File: config.mk
export PLATFORM = ihp-sg13g2
export DESIGN_NAME = is_uart_tx_flat
export DESIGN_NICKNAME = d
export VERILOG_FILES = /design/src/rtl/is_uart_pkg.sv /design/src/rtl/is_uart_tx_if.sv /design/src/rtl/is_uart_baud_gen.sv /design/src/rtl/is_uart_tx.sv /design/src/flat_wrapper.sv
export SDC_FILE = /design/constraint.sdc
export NUM_CORES = 1
export LEC_CHECK = 0
export ABC_AREA = 1
export BUFFER_PORTS_ARGS = -buffer_cell sg13g2_buf_4
export CAP_MARGIN = 0
export CORE_ASPECT_RATIO = 1.2
export CORE_MARGIN = 30
export CORE_UTILIZATION = 35
export DETAILED_ROUTE_END_ITERATION = 7
export GPL_ROUTABILITY_DRIVEN = 0
export HOLD_SLACK_MARGIN = 0.02
export PLACE_DENSITY_LB_ADDON = 0.08
export REMOVE_ABC_BUFFERS = 1
export SKIP_CTS_REPAIR_TIMING = 1
export SYNTH_ARGS = -nofsm -noshare
export SYNTH_HDL_FRONTEND = slang
export SYNTH_SLANG_ARGS = --single-unit
File: constraint.sdc
create_clock -name clk_i -period 0.9 [get_ports clk_i]
set_input_delay 0.18 -clock clk_i [delete_from_list [all_inputs] [get_ports clk_i]]
set_output_delay 0.18 -clock clk_i [all_outputs]
set_load 0.005 [all_outputs]
File: src/rtl/is_uart_pkg.sv
// Shared UART definitions: transmitter state encoding, bit-period helpers
// and the frame parity helper used by both the TX and RX paths.
package is_uart_pkg;

    // Transmitter FSM states
    typedef enum logic [2:0] {
        IDLE   = 3'd0,
        START  = 3'd1,
        DATA   = 3'd2,
        PARITY = 3'd3,
        STOP   = 3'd4
    } uart_tx_state_t;

    // Plain-vector copies of the state codes for the state register
    localparam logic [2:0] ST_IDLE   = 3'(IDLE);
    localparam logic [2:0] ST_START  = 3'(START);
    localparam logic [2:0] ST_DATA   = 3'(DATA);
    localparam logic [2:0] ST_PARITY = 3'(PARITY);
    localparam logic [2:0] ST_STOP   = 3'(STOP);

    localparam int unsigned DEF_CLK_FREQ_HZ = 32'd50_000_000;
    localparam int unsigned DEF_BAUD_RATE   = 32'd115_200;

    // Clock cycles per serial bit, truncated
    function automatic int unsigned clks_per_bit(input int unsigned clk_hz,
                                                 input int unsigned baud);
        return clk_hz / baud;
    endfunction

    // Width of a counter that runs 0..cpb-1 (never narrower than one bit)
    function automatic int unsigned cnt_width(input int unsigned cpb);
        return (cpb > 32'd1) ? $clog2(cpb) : 32'd1;
    endfunction

    localparam int unsigned DEF_CLKS_PER_BIT = clks_per_bit(DEF_CLK_FREQ_HZ, DEF_BAUD_RATE);
    localparam int unsigned DEF_CNT_W        = cnt_width(DEF_CLKS_PER_BIT);

    // Frame parity over up to 9 data bits; zero padding does not change it
    function automatic logic frame_parity(input logic [8:0] data, input logic odd);
        return odd ? ~(^data) : (^data);
    endfunction

endpackage

File: src/rtl/is_uart_tx_if.sv
// Host-side handshake bundle of the UART transmitter.
//   tx_data_i/tx_valid_i : byte offered by the host
//   tx_ready_o           : transmitter idle, byte will be taken
//   uart_txd_o           : serial line (idle high)
//   tx_busy_o            : frame in progress
//   tx_done_o            : one-cycle pulse at end of frame
// master = host side, slave = transmitter side.
interface is_uart_tx_if #(
    parameter int unsigned DATA_W = 8
) ();
    logic [DATA_W-1:0] tx_data_i;
    logic              tx_valid_i;
    logic              tx_ready_o;
    logic              uart_txd_o;
    logic              tx_busy_o;
    logic              tx_done_o;

    modport master (
        output tx_data_i,
        output tx_valid_i,
        input  tx_ready_o,
        input  uart_txd_o,
        input  tx_busy_o,
        input  tx_done_o
    );

    modport slave (
        input  tx_data_i,
        input  tx_valid_i,
        output tx_ready_o,
        output uart_txd_o,
        output tx_busy_o,
        output tx_done_o
    );
endinterface

File: src/rtl/is_uart_baud_gen.sv
// Bit-period counter for the UART transmitter.
//   clk_i, rstn_i : clock, async active-low reset
//   clear         : restart the period (asserted on frame accept)
//   enable        : count while a frame is in progress
//   bit_tick      : registered, high on the last cycle of each bit period
module is_uart_baud_gen
    import is_uart_pkg::*;
#(
    parameter int unsigned CLKS_PER_BIT = DEF_CLKS_PER_BIT,
    parameter int unsigned CNT_W        = cnt_width(CLKS_PER_BIT)
) (
    input  logic clk_i,
    input  logic rstn_i,
    input  logic clear,
    input  logic enable,
    output logic bit_tick
);
    localparam logic [CNT_W-1:0] CNT_LAST     = CNT_W'(CLKS_PER_BIT - 32'd1);
    localparam logic [CNT_W-1:0] CNT_PRE_LAST = CNT_W'(CLKS_PER_BIT - 32'd2);

    logic [CNT_W-1:0] cnt_r;
    logic             tick_r;

    // Period counter; tick_r is precomputed so it is high exactly while cnt_r is at its last value
    always_ff @(posedge clk_i or negedge rstn_i) begin
        if (!rstn_i) begin
            cnt_r  <= '0;
            tick_r <= 1'b0;
        end else if (clear) begin
            cnt_r  <= '0;
            tick_r <= 1'b0;
        end else if (enable) begin
            if (cnt_r == CNT_LAST) begin
                cnt_r  <= '0;
                tick_r <= 1'b0;
            end else begin
                cnt_r  <= cnt_r + CNT_W'(1);
                tick_r <= (cnt_r == CNT_PRE_LAST);
            end
        end else begin
            cnt_r  <= cnt_r;
            tick_r <= 1'b0;
        end
    end

    assign bit_tick = tick_r;

endmodule

File: src/rtl/is_uart_tx.sv
// UART transmitter: start bit, DATA_W data bits LSB first, optional parity,
// STOP_BITS stop bits. Every bit lasts CLKS_PER_BIT clocks; all outputs are flops.
//   clk_i  : system clock
//   rstn_i : async active-low reset; an abandoned frame is not resumed
//   bus    : slave side of is_uart_tx_if (data/valid in; ready, txd, busy, done out)
module is_uart_tx
    import is_uart_pkg::*;
#(
    parameter int unsigned CLK_FREQ_HZ = DEF_CLK_FREQ_HZ,
    parameter int unsigned BAUD_RATE   = DEF_BAUD_RATE,
    parameter int unsigned DATA_W      = 8,
    parameter int unsigned PARITY_EN   = 0,
    parameter int unsigned PARITY_ODD  = 0,
    parameter int unsigned STOP_BITS   = 1
) (
    input  logic         clk_i,
    input  logic         rstn_i,
    is_uart_tx_if.slave  bus
);
    localparam int unsigned CLKS_PER_BIT = clks_per_bit(CLK_FREQ_HZ, BAUD_RATE);
    localparam logic [3:0]  LAST_BIT     = 4'(DATA_W - 32'd1);
    localparam logic        LAST_STOP    = 1'(STOP_BITS - 32'd1);
    localparam logic        PAR_ODD      = (PARITY_ODD != 32'd0);
    localparam logic        PAR_EN       = (PARITY_EN != 32'd0);

    logic [2:0]        state_r;
    logic [DATA_W-1:0] shift_r;
    logic [3:0]        bit_idx_r;
    logic              stop_idx_r;
    logic              parity_r;
    logic              txd_r;
    logic              ready_r;
    logic              busy_r;
    logic              done_r;
    logic              accept_s;
    logic              tick_s;

    assign accept_s = (state_r == ST_IDLE) && ready_r && bus.tx_valid_i;

    is_uart_baud_gen #(
        .CLKS_PER_BIT (CLKS_PER_BIT)
    ) u_baud_gen (
        .clk_i    (clk_i),
        .rstn_i   (rstn_i),
        .clear    (accept_s),
        .enable   (busy_r),
        .bit_tick (tick_s)
    );

    // Frame sequencer; txd_r is loaded with the level of the bit that starts at each transition
    always_ff @(posedge clk_i or negedge rstn_i) begin
        if (!rstn_i) begin
            state_r    <= ST_IDLE;
            shift_r    <= '0;
            bit_idx_r  <= '0;
            stop_idx_r <= 1'b0;
            parity_r   <= 1'b0;
            txd_r      <= 1'b1;
            ready_r    <= 1'b1;
            busy_r     <= 1'b0;
            done_r     <= 1'b0;
        end else begin
            done_r <= 1'b0;
            case (state_r)
                ST_IDLE: begin
                    if (accept_s) begin
                        shift_r   <= bus.tx_data_i;
                        parity_r  <= frame_parity(9'(bus.tx_data_i), PAR_ODD);
                        bit_idx_r <= '0;
                        state_r   <= ST_START;
                        txd_r     <= 1'b0;
                        ready_r   <= 1'b0;
                        busy_r    <= 1'b1;
                    end else begin
                        txd_r <= 1'b1;
                    end
                end
                ST_START: begin
                    if (tick_s) begin
                        state_r   <= ST_DATA;
                        bit_idx_r <= '0;
                        txd_r     <= shift_r[0];
                    end else begin
                        txd_r <= 1'b0;
                    end
                end
                ST_DATA: begin
                    if (tick_s) begin
                        if (bit_idx_r == LAST_BIT) begin
                            if (PAR_EN) begin
                                state_r <= ST_PARITY;
                                txd_r   <= parity_r;
                            end else begin
                                state_r    <= ST_STOP;
                                stop_idx_r <= 1'b0;
                                txd_r      <= 1'b1;
                            end
                        end else begin
                            // Next bit is shift_r[1] before the shift takes effect
                            bit_idx_r <= bit_idx_r + 4'd1;
                            shift_r   <= {1'b0, shift_r[DATA_W-1:1]};
                            txd_r     <= shift_r[1];
                        end
                    end else begin
                        txd_r <= shift_r[0];
                    end
                end
                ST_PARITY: begin
                    if (tick_s) begin
                        state_r    <= ST_STOP;
                        stop_idx_r <= 1'b0;
                        txd_r      <= 1'b1;
                    end else begin
                        txd_r <= parity_r;
                    end
                end
                ST_STOP: begin
                    txd_r <= 1'b1;
                    if (tick_s) begin
                        if (stop_idx_r == LAST_STOP) begin
                            state_r <= ST_IDLE;
                            done_r  <= 1'b1;
                            ready_r <= 1'b1;
                            busy_r  <= 1'b0;
                        end else begin
                            stop_idx_r <= stop_idx_r + 1'b1;
                        end
                    end else begin
                        stop_idx_r <= stop_idx_r;
                    end
                end
                default: begin
                    state_r <= ST_IDLE;
                    txd_r   <= 1'b1;
                    ready_r <= 1'b1;
                    busy_r  <= 1'b0;
                end
            endcase
        end
    end

    assign bus.uart_txd_o = txd_r;
    assign bus.tx_ready_o = ready_r;
    assign bus.tx_busy_o  = busy_r;
    assign bus.tx_done_o  = done_r;

endmodule

File: src/flat_wrapper.sv
// flat-port wrapper written by rule: the top's interface ports become plain ports
module is_uart_tx_flat import is_uart_pkg::*;
#(
    parameter int unsigned CLK_FREQ_HZ = DEF_CLK_FREQ_HZ,
    parameter int unsigned BAUD_RATE   = DEF_BAUD_RATE,
    parameter int unsigned DATA_W      = 8,
    parameter int unsigned PARITY_EN   = 0,
    parameter int unsigned PARITY_ODD  = 0,
    parameter int unsigned STOP_BITS   = 1
)
  (clk_i, rstn_i, bus_tx_data_i, bus_tx_valid_i, bus_tx_ready_o, bus_uart_txd_o, bus_tx_busy_o, bus_tx_done_o);
  is_uart_tx_if #(.DATA_W(DATA_W)) bus_i ();
  input  logic clk_i;
  input  logic rstn_i;
  input wire logic [$bits(bus_i.tx_data_i)-1:0] bus_tx_data_i;
  input wire logic [$bits(bus_i.tx_valid_i)-1:0] bus_tx_valid_i;
  output wire logic [$bits(bus_i.tx_ready_o)-1:0] bus_tx_ready_o;
  output wire logic [$bits(bus_i.uart_txd_o)-1:0] bus_uart_txd_o;
  output wire logic [$bits(bus_i.tx_busy_o)-1:0] bus_tx_busy_o;
  output wire logic [$bits(bus_i.tx_done_o)-1:0] bus_tx_done_o;
  assign bus_i.tx_data_i = bus_tx_data_i;
  assign bus_i.tx_valid_i = bus_tx_valid_i;
  assign bus_tx_ready_o = bus_i.tx_ready_o;
  assign bus_uart_txd_o = bus_i.uart_txd_o;
  assign bus_tx_busy_o = bus_i.tx_busy_o;
  assign bus_tx_done_o = bus_i.tx_done_o;
  is_uart_tx #(.CLK_FREQ_HZ(CLK_FREQ_HZ), .BAUD_RATE(BAUD_RATE), .DATA_W(DATA_W), .PARITY_EN(PARITY_EN), .PARITY_ODD(PARITY_ODD), .STOP_BITS(STOP_BITS)) u_core (.clk_i(clk_i), .rstn_i(rstn_i), .bus(bus_i));
endmodule
==> out/results.env, run 1 <==
DIE_Y_UM=162
LAYOUT.AREA.SEQ_MM2=0.00148
POSTSYNTHCELLCOUNT=206
AREA_DELTA_SYNTH_FINAL_PCT=29.3
MAX_FANOUT_VIOLATION_COUNT=0
MAXIMUM_FREQUENCY_FROM_STATIC_TIMING_ANALYSIS_MHz=947
IO_BUFFER_COUNT=14
CRITICAL_PATH.REG2REG.STARTPOINT='u_core.state_r[2]$_DFFE_PN0P_'
SETUP_VIOL=22
INITIAL_CORE_UTIL_PCT=35.2
CLOCK_SINK_COUNT=30
REG_TO_REG_CRITICAL_PATH_ENDPOINT='u_core.shift_r[7]$_DFFE_PN0P_'
ROUTED_VIA_DENSITY=5.44
CTS.REPORTEDPATHS.CLKPINSLEW_NS=0.04
GRT_MAX_DEGREE=9
ROWS=27
INITIALDRTVIOLATIONCOUNT=107
NUM-NETS-FINAL=297
SLEW-LIMIT-HEADROOM_PCT=91.7
WORST_SETUP_SLACK_FOR_REGISTER_TO_REGISTER_PATHS_NS=-0.16
CTSHTREEMAXLEVEL=3
SYNTH-SEQ-AREA-SHARE_PCT=48.1
FINAL.FILL_COUNT=553
STATUS='finished, violations left'
TOTAL_LEAKAGE_POWER_uW=0.312
NETLIST_TOP_CELLS_AREA='dfrbpq_1, nand2_1, nand3_1, nor2_1, mux2_1'
ANT_DIODES=0
CLOCK-ROOT-BUFFER='buf_4'
SETUP-TNS-FINAL_NS=-2.02
TAPCELLCOUNT=0
DRT_FIRST_PASS_ITERS=4
GR-USAGE-ALL-LAYERS_PCT=3.44
FP.DIEAREA_MM2=0.0236
CRITPATHMAXFANOUT=6
REG2REG_DEPTH=10
FINAL_LAYOUT_SIZE_SUFFIX_GT1_SHARE_PCT=25.5
GRT_PASS1_WL_UM=9140
DIE_X_UM=145
SYNTHFLOPTYPE='dfrbpq_1'
VIA_COUNT=1555
CRITPATHLAUNCH='u_core.state_r[2]$_DFFE_PN0P_'
TOP_LEVEL_PORTS=15
TIMING.FINAL.CRIT_PERIOD_NS=1.06
AREA_OF_COMBINATIONAL_CELLS_WITH_MULTIPLE_INPUTS_MM2=0.00147
FAILING_CHECKS='setup timing'
FINAL.HOLD.WORST_SLACK_NS=0.138
POST_SYNTHESIS_INSTANCE_AREA_MM2=0.00306
DRTANTENNAVIOLNETS=0
GRT_SETUP_UNREPAIRED='yes'
HOLD_CLASS='in -> reg'
CLKLATENCYLATEPIN_NS=0.22
SYNTH_CELL_TYPES=23
POWERDENSITY_mW_PER_MM2=1420
SYNTH_MOST_COMMON_CELL='nand2_1'
WORST_SLEW_PIN_SLEW_NS=0.208
SLEW_VIOLATIONS=0
SYNTHESIS.AREA_PER_INSTANCE_UM2=14.8
WORST_SETUP_PATH_ENDPOINT='u_core.shift_r[7]$_DFFE_PN0P_'
DRT_DRC_VIOLATIONS_LEFT=0
MAX-CAP-VIOLATIONS=0
DRT_WL_CELL_UM=20.7
CTS_INSERTED_BUFFERS=9
TIMING_WORST_SETUP_PATH_TYPE='reg -> reg'
CP-START-KIND='register'
SYNTH.FF_LATCH_COUNT=30
SYNTH_TOP_CELLS_BY_COUNT='nand2_1, dfrbpq_1, nand3_1, inv_1, nor2_1'
HPWLAFTERDP_UM=4380
FLOORPLAN.CORE_AREA_MM2=0.00867
LAYOUT_SETUP_WS_NS=-0.156
SETUP.WORST_PATH.END_CLASS='register'
WORST_CLOCK_SKEW_NS=0.00567
POST-SYNTH-TOP-AREA-CELL='dfrbpq_1'
YOSYSTOPAREACELLSHARE_PCT=48.1
CLOCK_TREE.BUFFER_DEPTH=2
VDD_IR_DROP_MAX_V=0.00829
FINALWIRELENGTH_UM=5930
CRITICAL_PATH_ARRIVAL_NS=1.16
HOLD_VIOL_FINAL=0
CLOCK_TREE_FROM_TRITONCTS='done'
NUMBER_OF_ANTENNA_VIOLATIONS_AT_THE_FIRST_CHECK_IN_GLOBAL_ROUTING=0
YOSYS_WARNINGS=1
TIMING.CRITICAL_PATH.REQUIRED_NS=1.01
VIA_COUNT_OF_THE_FIRST_GLOBAL_ROUTING_PASS=1557
FIN_CRIT_SH_PCT=117
GLOBALROUTE.TOTALOVERFLOW=0
how the worst min path moves through the flow:
stage | start | to | slack [ns] | depth (start not counted)
after floorplan | u_core.shift_r[2]$_DFFE_PN0P_ | u_core.shift_r[2]$_DFFE_PN0P_ | 0.27 | 2
after global placement | u_core.shift_r[4]$_DFFE_PN0P_ | u_core.shift_r[4]$_DFFE_PN0P_ | 0.28 | 2
after detailed placement | u_core.shift_r[4]$_DFFE_PN0P_ | u_core.shift_r[4]$_DFFE_PN0P_ | 0.28 | 2
after CTS | bus_tx_data_i[7] | u_core.shift_r[7]$_DFFE_PN0P_ | 0.13 | 3
after global routing | bus_tx_data_i[7] | u_core.shift_r[7]$_DFFE_PN0P_ | 0.13 | 3
final | bus_tx_data_i[7] | u_core.shift_r[7]$_DFFE_PN0P_ | 0.14 | 3
cell usage in the layout, fill, tap and decap left out:
cell type and count:
nand2_1 43, buf_1 42, dfrbpq_1 27, buf_4 24, inv_1 21, nand3_1 20
nor2_1 14, nand2_2 14, buf_2 13, a21oi_1 8, nor3_1 7, xnor2_1 7
nor2_2 6, mux2_1 6, buf_8 5, nand2b_1 3, nor2b_2 3, o21ai_1 3
nor2b_1 3, dfrbpq_2 3, nor4_1 2, nand3b_1 2, xor2_1 2, nor3_2 2
a21oi_2 2, nand4_1 2, nor4_2 1, and3_1 1
cell families after synthesis:
logic type                share of synthesized area, %
and+or+nand+nor                                   33.3
muxes                                             3.56
buffers and inverters                             6.89
DFF                                               48.1
AOI/OAI and AO/OA                                 3.86
xor gates and xnor gates                          4.28
worst max-delay path, cell delays in order, from the launching register on:
cell and delay (ns):
dfrbpq_2 0.20, buf_8 0.07, nor2_2 0.04, nand2_2 0.04, nor2_2 0.04, nand2b_1 0.10
nor2b_2 0.16, nand2_2 0.11, buf_2 0.11, nand2_1 0.04, nand2_1 0.05
through the flow:
step / cell area [um2] / cells / util (%) / total power (uW) / setup slack (ns)
after floorplan: 2950 / 200 / - / 3600 / -0.238
after global placement: 3570 / 268 / 41.1 / 4410 / -0.198
after detailed placement: 3570 / 268 / 41.1 / 4450 / -0.237
after CTS: 3710 / 279 / 42.8 / 5160 / -0.221
after global routing: 3950 / 286 / 45.6 / 6020 / -0.232
final: 3950 / 286 / 45.6 / 5620 / -0.156
routing by layer:
layer	track usage (%)	routed length [um]	up-vias
Metal5	0	0	-
Metal4	0	152	0
Metal3	4.84	2240	33
Metal2	9.52	3540	666
Metal1	-	-	856
power by group:
group	switching, uW	internal (uW)	total, uW
sequential	152	2410	2560
combinational	1220	1150	2370
clock	323	371	695
flip-flops by register name (all words and copies together), names as in the netlist:
name / cells
u_core.bus.uart_txd_o: 1
u_core.shift_r: 8
u_core.bus.tx_ready_o: 1
u_core.u_baud_gen.bit_tick: 1
u_core.state_r: 3
u_core.bus.tx_busy_o: 1
u_core.bit_idx_r: 4
u_core.parity_r: 1
u_core.u_baud_gen.cnt_r: 9
u_core.bus.tx_done_o: 1
layout make-up:
type / instances / share of cell area, %
clock buffer: 9 / 3.31
clock inverter: 2 / 0.275
sequential: 30 / 37.3
multi-input combinational: 151 / 37.3
timing repair buffer: 75 / 19.2
inverter: 19 / 2.62
Note: power is estimated with default switching activity, not from simulation.
==> inputs of run 2 (changes only) <==
--- a/config.mk
+++ b/config.mk
@@ -9,10 +9,9 @@
 export BUFFER_PORTS_ARGS = -buffer_cell sg13g2_buf_4
 export CAP_MARGIN = 0
 export CORE_ASPECT_RATIO = 1.2
-export CORE_MARGIN = 30
 export CORE_UTILIZATION = 35
 export DETAILED_ROUTE_END_ITERATION = 7
-export GPL_ROUTABILITY_DRIVEN = 0
+export GPL_ROUTABILITY_DRIVEN = 1
 export HOLD_SLACK_MARGIN = 0.02
 export PLACE_DENSITY_LB_ADDON = 0.08
 export REMOVE_ABC_BUFFERS = 1
==> run 2 against run 1 <==
The run still ends with setup timing unresolved. Sequential power barely moved. First-iteration DRC count fell by 57%. Critical path depth fell by 3. Die area fell by 30%. Power fell by 2.1%. Flip-flop and latch count did not move. Register-to-register slack improved by 0.08 ns. Core utilization rose by 1.1 points. Sequential share of layout area rose by 0.67 points. Cell count fell by 3.1%. Global-route usage rose by 1.4 points. Critical endpoint is now u_core.shift_r[6]$_DFFE_PN0P_. Largest cell class is now multi-input combinational cells. Highest routed layer unchanged.
==> out/results.env, run 2 (synthesized netlist as in run 1, its figures left out) <==
STATUS='finished, violations left'
FAILING_CHECKS='setup timing'
SLEW-LIMIT-HEADROOM_PCT=92.2  # +0.46 points
GR-USAGE-ALL-LAYERS_PCT=4.88  # +1.4 points
GLOBALROUTE.TOTALOVERFLOW=0  # unchanged
VDD_IR_DROP_MAX_V=0.0121  # +46%
VIA_COUNT_OF_THE_FIRST_GLOBAL_ROUTING_PASS=1548  # -0.58%
CTS.REPORTEDPATHS.CLKPINSLEW_NS=0.04  # about the same
HPWLAFTERDP_UM=4220  # -3.6%
CTS_INSERTED_BUFFERS=9  # unchanged
NUMBER_OF_ANTENNA_VIOLATIONS_AT_THE_FIRST_CHECK_IN_GLOBAL_ROUTING=0  # unchanged
TAPCELLCOUNT=0  # unchanged
NUM-NETS-FINAL=288  # -3.0%
WORST_CLOCK_SKEW_NS=0.00546  # -0.000206 ns
CELL_MODE_ON_CRITICAL_PATH='nand2_1'
INITIAL_CORE_UTIL_PCT=36.6  # +1.4 points
DIE_X_UM=120  # -17%
TOTAL_LEAKAGE_POWER_uW=0.296  # -5.0%
FINISH.UTILIZATION_PCT=46.7  # +1.1 points
ANT_DIODES=0  # unchanged
CLOCK_TREE.BUFFER_DEPTH=2  # unchanged
DRT_WL_CELL_UM=20.4  # -1.7%
CLOCK-ROOT-BUFFER='buf_4'
CLOCK_TREE_FROM_TRITONCTS='done'
GRT_PASS1_WL_UM=9090  # -0.63%
TIMING.CRITICAL_PATH.REQUIRED_NS=1.01  # about the same
INITIALDRTVIOLATIONCOUNT=46  # -57%
DRT_FIRST_PASS_ITERS=4  # unchanged
SETUP.WORST_PATH.END_CLASS='register'
LAYOUT_SETUP_WS_NS=-0.0786  # +0.0770 ns
CLOCK_SINK_COUNT=30  # unchanged
HOLD_VIOL_FINAL=0  # unchanged
CPMAXSTAGEDELAYCELL='dfrbpq_2'
CRIT_CHAIN='nor2_2 > buf_1 > nand2_1 > buf_4 > mux2_1 > nand3_1 > nand2_1'
FLOORPLAN.CORE_AREA_MM2=0.00835  # -3.7%
DRT_DRC_VIOLATIONS_LEFT=0  # unchanged
TIMING_WORST_SETUP_PATH_TYPE='reg -> reg'
FINALWEIGHTEDCONGESTION=0.455
MOST-COMMON-LAYOUT-CELLS='nand2_1, buf_1, buf_4'
MAX-CAP-VIOLATIONS=0  # unchanged
FINAL.FILL_COUNT=515  # -6.9%
FINALWIRELENGTH_UM=5650  # -4.8%
DIE_Y_UM=137  # -15%
CRITICAL_PATH_ARRIVAL_NS=1.08  # -0.08 ns
DRTANTENNAVIOLNETS=0  # unchanged
TIMING.FINAL.CRIT_PERIOD_NS=0.979  # -0.0770 ns
CRITPATHMAXFANOUT=8  # +2
FIN_CRIT_SH_PCT=109  # -8.6 points
NUMBER_OF_FLIP_FLOPS_UNDER_THE_LARGEST_REGISTER_NAME=9  # unchanged
GRT_SETUP_UNREPAIRED='yes'
CRIT_PATH_MAX_INCR_DELAY_NS=0.21  # about the same
CLKLATENCYLATEPIN_NS=0.22  # about the same
ROWS=26  # -3.7%
GRT_MAX_DEGREE=9  # unchanged
REG_TOP3='u_core.u_baud_gen.cnt_r (9), u_core.shift_r (8), u_core.bit_idx_r (4)'
SLEW_VIOLATIONS=0  # unchanged
ROUTED_VIA_DENSITY=5.53  # +1.8%
MAXIMUM_FREQUENCY_FROM_STATIC_TIMING_ANALYSIS_MHz=1020  # +7.9%
FINAL_LAYOUT_SIZE_SUFFIX_GT1_SHARE_PCT=32.5  # +7.0 points
AREA_DELTA_SYNTH_FINAL_PCT=27.7
POWERDENSITY_mW_PER_MM2=1410  # -0.80%
LARGEST_REGISTER_BY_FLOP_COUNT='u_core.u_baud_gen.cnt_r'
HOLD_CLASS='in -> reg'
LAYOUT.CELLS.MOST_COMMON='nand2_1'
MAX_FANOUT_VIOLATION_COUNT=0  # unchanged
WORST_SLEW_PIN_SLEW_NS=0.196  # -0.0115 ns
TOP_LEVEL_PORTS=15  # unchanged
CTSHTREEMAXLEVEL=3  # unchanged
VIA_COUNT=1533  # -1.4%
CP-START-KIND='register'
FP.DIEAREA_MM2=0.0165  # -30%
SETUP_VIOL=19  # -14%
IO_BUFFER_COUNT=14  # unchanged
SETUP-TNS-FINAL_NS=-0.931  # +1.09 ns
==> run 2: changes by cell type in the layout (fill, tap and decap cells not counted), sizes merged <==
cell / previous run / this run
buf: 84 / 75
==> run 2: final cells by class <==
type / count / area (um2) / area share, %
multi-input cells: 151 / 1520 / 38.9
repair buffers: 66 / 650 / 16.7
clock buffers: 9 / 131 / 3.35
clock inverters: 2 / 10.9 / 0.279
inverters: 19 / 109 / 2.79
flip-flops and latches: 30 / 1480 / 38.0
==> run 2: report_power, final <==
group          switching [uW]  internal (uW)
combinational            1180           1030
sequential                170           2410
clock                     337            372
==> run 2: worst paths after layout <==
kind,from,endpoint,slack (ns),cells after the start
worst max-delay path,u_core.state_r[0]$_DFFE_PN0P_,u_core.shift_r[6]$_DFFE_PN0P_,-0.08,7
worst min register to register,u_core.shift_r[4]$_DFFE_PN0P_,u_core.shift_r[4]$_DFFE_PN0P_,0.29,2
max in group asynchronous,rstn_i,u_core.u_baud_gen.cnt_r[0]$_DFFE_PN0P_,0.53,2
worst max register to register,u_core.state_r[0]$_DFFE_PN0P_,u_core.shift_r[6]$_DFFE_PN0P_,-0.08,7
worst min-delay path,bus_tx_data_i[7],u_core.shift_r[7]$_DFFE_PN0P_,0.14,3
min in group asynchronous,rstn_i,u_core.bus.tx_busy_o$_DFFE_PN0P_,0.17,1
==> run 2: worst max-delay path, delay by kind of cell, from the launching register on <==
family | cells | cell delay (ns)
flops | 1 | 0.21
buf+inv | 2 | 0.22
mux | 1 | 0.14
simple gates | 4 | 0.30
==> run 2: per-stage QoR <==
step | setup slack (ns) | hold WS [ns] | cells | instance area (um2) | power [uW]
floorplan | -0.238 | 0.265 | 200 | 2950 | 3600
global placement | -0.124 | 0.275 | 263 | 3530 | 4390
detailed placement | -0.143 | 0.281 | 263 | 3530 | 4430
CTS | -0.123 | 0.126 | 274 | 3670 | 5160
global route | -0.151 | 0.127 | 277 | 3900 | 5870
finish | -0.0786 | 0.136 | 277 | 3900 | 5500
==> run 2: metal layers <==
metal | track usage (%) | up-vias | routed length (um)
Metal3 | 7.19 | 22 | 2150
Metal5 | 0 | - | 0
Metal1 | - | 829 | -
Metal4 | 0 | 0 | 87
Metal2 | 12.8 | 682 | 3410
==> inputs of run 3 (changes only) <==
==> constraint.sdc (replaced) <==
create_clock -name clk_i -period 1 [get_ports clk_i]
set_input_delay 0.2 -clock clk_i [delete_from_list [all_inputs] [get_ports clk_i]]
set_output_delay 0.2 -clock clk_i [all_outputs]
set_load 0.005 [all_outputs]
==> run 3 against run 2 <==
The run still ends with setup timing unresolved. Cell count down 4.0%. First-iteration DRC count up 26%. Die area unchanged. Power down 9.9%. Flip-flop and latch count unchanged. Core utilization down 1.3 points. Sequential share of layout area up 0.88 points.
==> out/results.env, run 3 (synthesized netlist as in run 1, its figures left out) <==
TAPCELLCOUNT=0  # unchanged
POWERDENSITY_mW_PER_MM2=1310  # -7.4%
GRT_SETUP_UNREPAIRED='yes'
HOLD_VIOL_FINAL=0  # unchanged
VDD_IR_DROP_MAX_V=0.00821  # -32%
METAL4_LENGTH_UM=121  # +39%
WORST_SETUP_SLACK_FOR_REGISTER_TO_REGISTER_PATHS_NS=-0.01  # +0.07 ns
DIE_Y_UM=137  # unchanged
POST-PLACE-CELLS=250  # -4.9%
TIMING.CRITICAL_PATH.REQUIRED_NS=1.11  # +0.10 ns
TOP_LEVEL_PORTS=15  # unchanged
LAYOUT.AREA.SEQ_MM2=0.00148  # -0.49%
STDCELL_COUNT=266  # -4.0%
CRITICAL_PATH_ARRIVAL_NS=1.12  # +0.04 ns
CTS.REPORTEDPATHS.CLKPINSLEW_NS=0.04  # about the same
MAX_FANOUT_VIOLATION_COUNT=0  # unchanged
NUM-NETS-FINAL=277  # -3.8%
FINALWEIGHTEDCONGESTION=0.453  # -0.55%
VIA_COUNT_OF_THE_FIRST_GLOBAL_ROUTING_PASS=1546  # -0.13%
LAYOUT.CELLS.MOST_COMMON='nand2_1'
SETUP.WORST_PATH.END_CLASS='register'
CLOCK_TREE_FROM_TRITONCTS='done'
AREA_DELTA_SYNTH_FINAL_PCT=24.2
MAXIMUM_FREQUENCY_FROM_STATIC_TIMING_ANALYSIS_MHz=988  # -3.3%
DRT_WL_CELL_UM=20.8  # +2.1%
HOLD_CLASS='in -> reg'
VIA_COUNT=1490  # -2.8%
SETUP-TNS-FINAL_NS=-0.0292  # +0.901 ns
FP.DIEAREA_MM2=0.0165  # unchanged
REG_TO_REG_CRITICAL_PATH_ENDPOINT='u_core.shift_r[1]$_DFFE_PN0P_'
FLOORPLAN.CORE_AREA_MM2=0.00835  # unchanged
REPORT.POWER.TOTAL_uW=4960  # -9.9%
DRTANTENNAVIOLNETS=0  # unchanged
FINISH.UTILIZATION_PCT=45.4  # -1.3 points
SLEW-LIMIT-HEADROOM_PCT=91.0  # -1.1 points
CLKLATENCYLATEPIN_NS=0.23  # about the same
MAXUSEDROUTINGLAYER='Metal4'
CLOCK-ROOT-BUFFER='buf_4'
LARGEST_REGISTER_BY_FLOP_COUNT='u_core.u_baud_gen.cnt_r'
DRT_DRC_VIOLATIONS_LEFT=0  # unchanged
MOST-COMMON-LAYOUT-CELLS='nand2_1, buf_1, dfrbpq_1'
ROUTED_VIA_DENSITY=5.60  # +1.2%
ROWS=26  # unchanged
FINAL_LAYOUT_SIZE_SUFFIX_GT1_SHARE_PCT=25.2  # -7.3 points
NUMBER_OF_ANTENNA_VIOLATIONS_AT_THE_FIRST_CHECK_IN_GLOBAL_ROUTING=0  # unchanged
SLEW_VIOLATIONS=0  # unchanged
MAX-CAP-VIOLATIONS=0  # unchanged
ANT_DIODES=0  # unchanged
CTS_INSERTED_BUFFERS=9  # unchanged
GRT_PASS1_WL_UM=8910  # -1.9%
FINAL.FILL_COUNT=538  # +4.5%
CRITPATHLAUNCH='u_core.state_r[2]$_DFFE_PN0P_'
REG2REG_DEPTH=10  # +3
WORST_SETUP_PATH_ENDPOINT='u_core.shift_r[1]$_DFFE_PN0P_'
CRITPATHMAXFANOUT=8  # unchanged
GRT_MAX_DEGREE=9  # unchanged
METAL3_LENGTH_UM=2160  # +0.37%
FAILING_CHECKS='setup timing'
DRT_FIRST_PASS_ITERS=4  # unchanged
WORST_CLOCK_SKEW_NS=0.00343  # -0.00204 ns
STATUS='finished, violations left'
TIMING_WORST_SETUP_PATH_TYPE='reg -> reg'
TIMING.FINAL.CRIT_PERIOD_NS=1.01  # +0.0334 ns
GR-USAGE-ALL-LAYERS_PCT=5.04  # +0.17 points
CP-START-KIND='register'
AREA_OF_COMBINATIONAL_CELLS_WITH_MULTIPLE_INPUTS_MM2=0.00148  # -2.5%
SETUP_VIOL=7  # -12
FINAL.HOLD.WORST_SLACK_NS=0.148  # +0.0120 ns
IO_BUFFER_COUNT=14  # unchanged
DIE_X_UM=120  # unchanged
CRITICAL_PATH.REG2REG.STARTPOINT='u_core.state_r[2]$_DFFE_PN0P_'
LAYOUT_SETUP_WS_NS=-0.0120  # +0.0666 ns
CLOCK_TREE.BUFFER_DEPTH=2  # unchanged
HPWLAFTERDP_UM=4230  # +0.16%
INITIALDRTVIOLATIONCOUNT=58  # +26%
TOTAL_LEAKAGE_POWER_uW=0.298  # +0.75%
FIN_CRIT_SH_PCT=101  # -7.5 points
CLOCK_SINK_COUNT=30  # unchanged
FINALWIRELENGTH_UM=5530  # -2.0%
WIRELENGTH_METAL2_UM=3250  # -4.5%
WORST_SLEW_PIN_SLEW_NS=0.224  # +0.0279 ns
REG_TOP3='u_core.u_baud_gen.cnt_r (9), u_core.shift_r (8), u_core.bit_idx_r (4)'
GLOBALROUTE.TOTALOVERFLOW=0  # unchanged
CTSHTREEMAXLEVEL=3  # unchanged
INITIAL_CORE_UTIL_PCT=36.6  # unchanged
NUMBER_OF_FLIP_FLOPS_UNDER_THE_LARGEST_REGISTER_NAME=9  # unchanged
-- run 3: cell types whose count changed in the layout (fill, tap and decap cells not counted), moves of 2 or more --
cell,delta
nor3_2,-2
dfrbpq_2,-4
nand2_2,-3
buf_1,-2
dfrbpq_1,+4
buf_2,-11
buf_8,+3
nor3_1,+2
inv_1,+2
inv_2,-2
nand2_1,+3
-- run 3: final cells by class --
cell class                 count  area share (%)
clock buffer                   9            3.44
clock inverter                 2           0.287
inverter                      19            2.77
multi-input combinational    151            39.0
sequential                    30            38.9
timing repair buffer          55            15.6
-- run 3: report_power, final --
| group | switching [uW] | total [uW] | internal (uW) |
|---|---|---|---|
| clock | 294 | 629 | 334 |
| combinational | 1070 | 2010 | 947 |
| sequential | 149 | 2310 | 2170 |
-- run 3: layer usage --
metal	vias to the layer above	track usage, %
Metal1	811	-
Metal2	650	13.3
Metal3	29	7.38
Metal4	0	0
Metal5	-	0
-- run 3: worst max-delay path, stage by stage (launching register included) --
cell and delay [ns]:
dfrbpq_2 0.19, buf_1 0.07, inv_2 0.03, nand2_2 0.05, nor2_2 0.08, nand3_1 0.12
nor2b_2 0.13, nand2_2 0.04, buf_8 0.09, nand2_1 0.05, nand2_1 0.04
-- run 3: how the worst min path moves through the flow --
stage	depth (start not counted)	start	slack [ns]	end
after floorplan	2	u_core.shift_r[2]$_DFFE_PN0P_	0.27	u_core.shift_r[2]$_DFFE_PN0P_
after global placement	2	u_core.shift_r[3]$_DFFE_PN0P_	0.28	u_core.shift_r[3]$_DFFE_PN0P_
after detailed placement	2	u_core.shift_r[3]$_DFFE_PN0P_	0.28	u_core.shift_r[3]$_DFFE_PN0P_
after CTS	3	bus_tx_data_i[7]	0.13	u_core.shift_r[7]$_DFFE_PN0P_
after global routing	3	bus_tx_data_i[7]	0.13	u_core.shift_r[7]$_DFFE_PN0P_
final	3	bus_tx_data_i[7]	0.15	u_core.shift_r[7]$_DFFE_PN0P_
-- run 3: metrics by stage --
| step | setup slack [ns] | cell area, um2 |
|---|---|---|
| 2_1_floorplan | -0.138 | 2950 |
| 3_3_place_gp | -0.0358 | 3430 |
| 3_5_place_dp | -0.0419 | 3430 |
| 4_1_cts | -0.0316 | 3580 |
| 5_1_grt | -0.0919 | 3790 |
| 6_report | -0.0120 | 3790 |
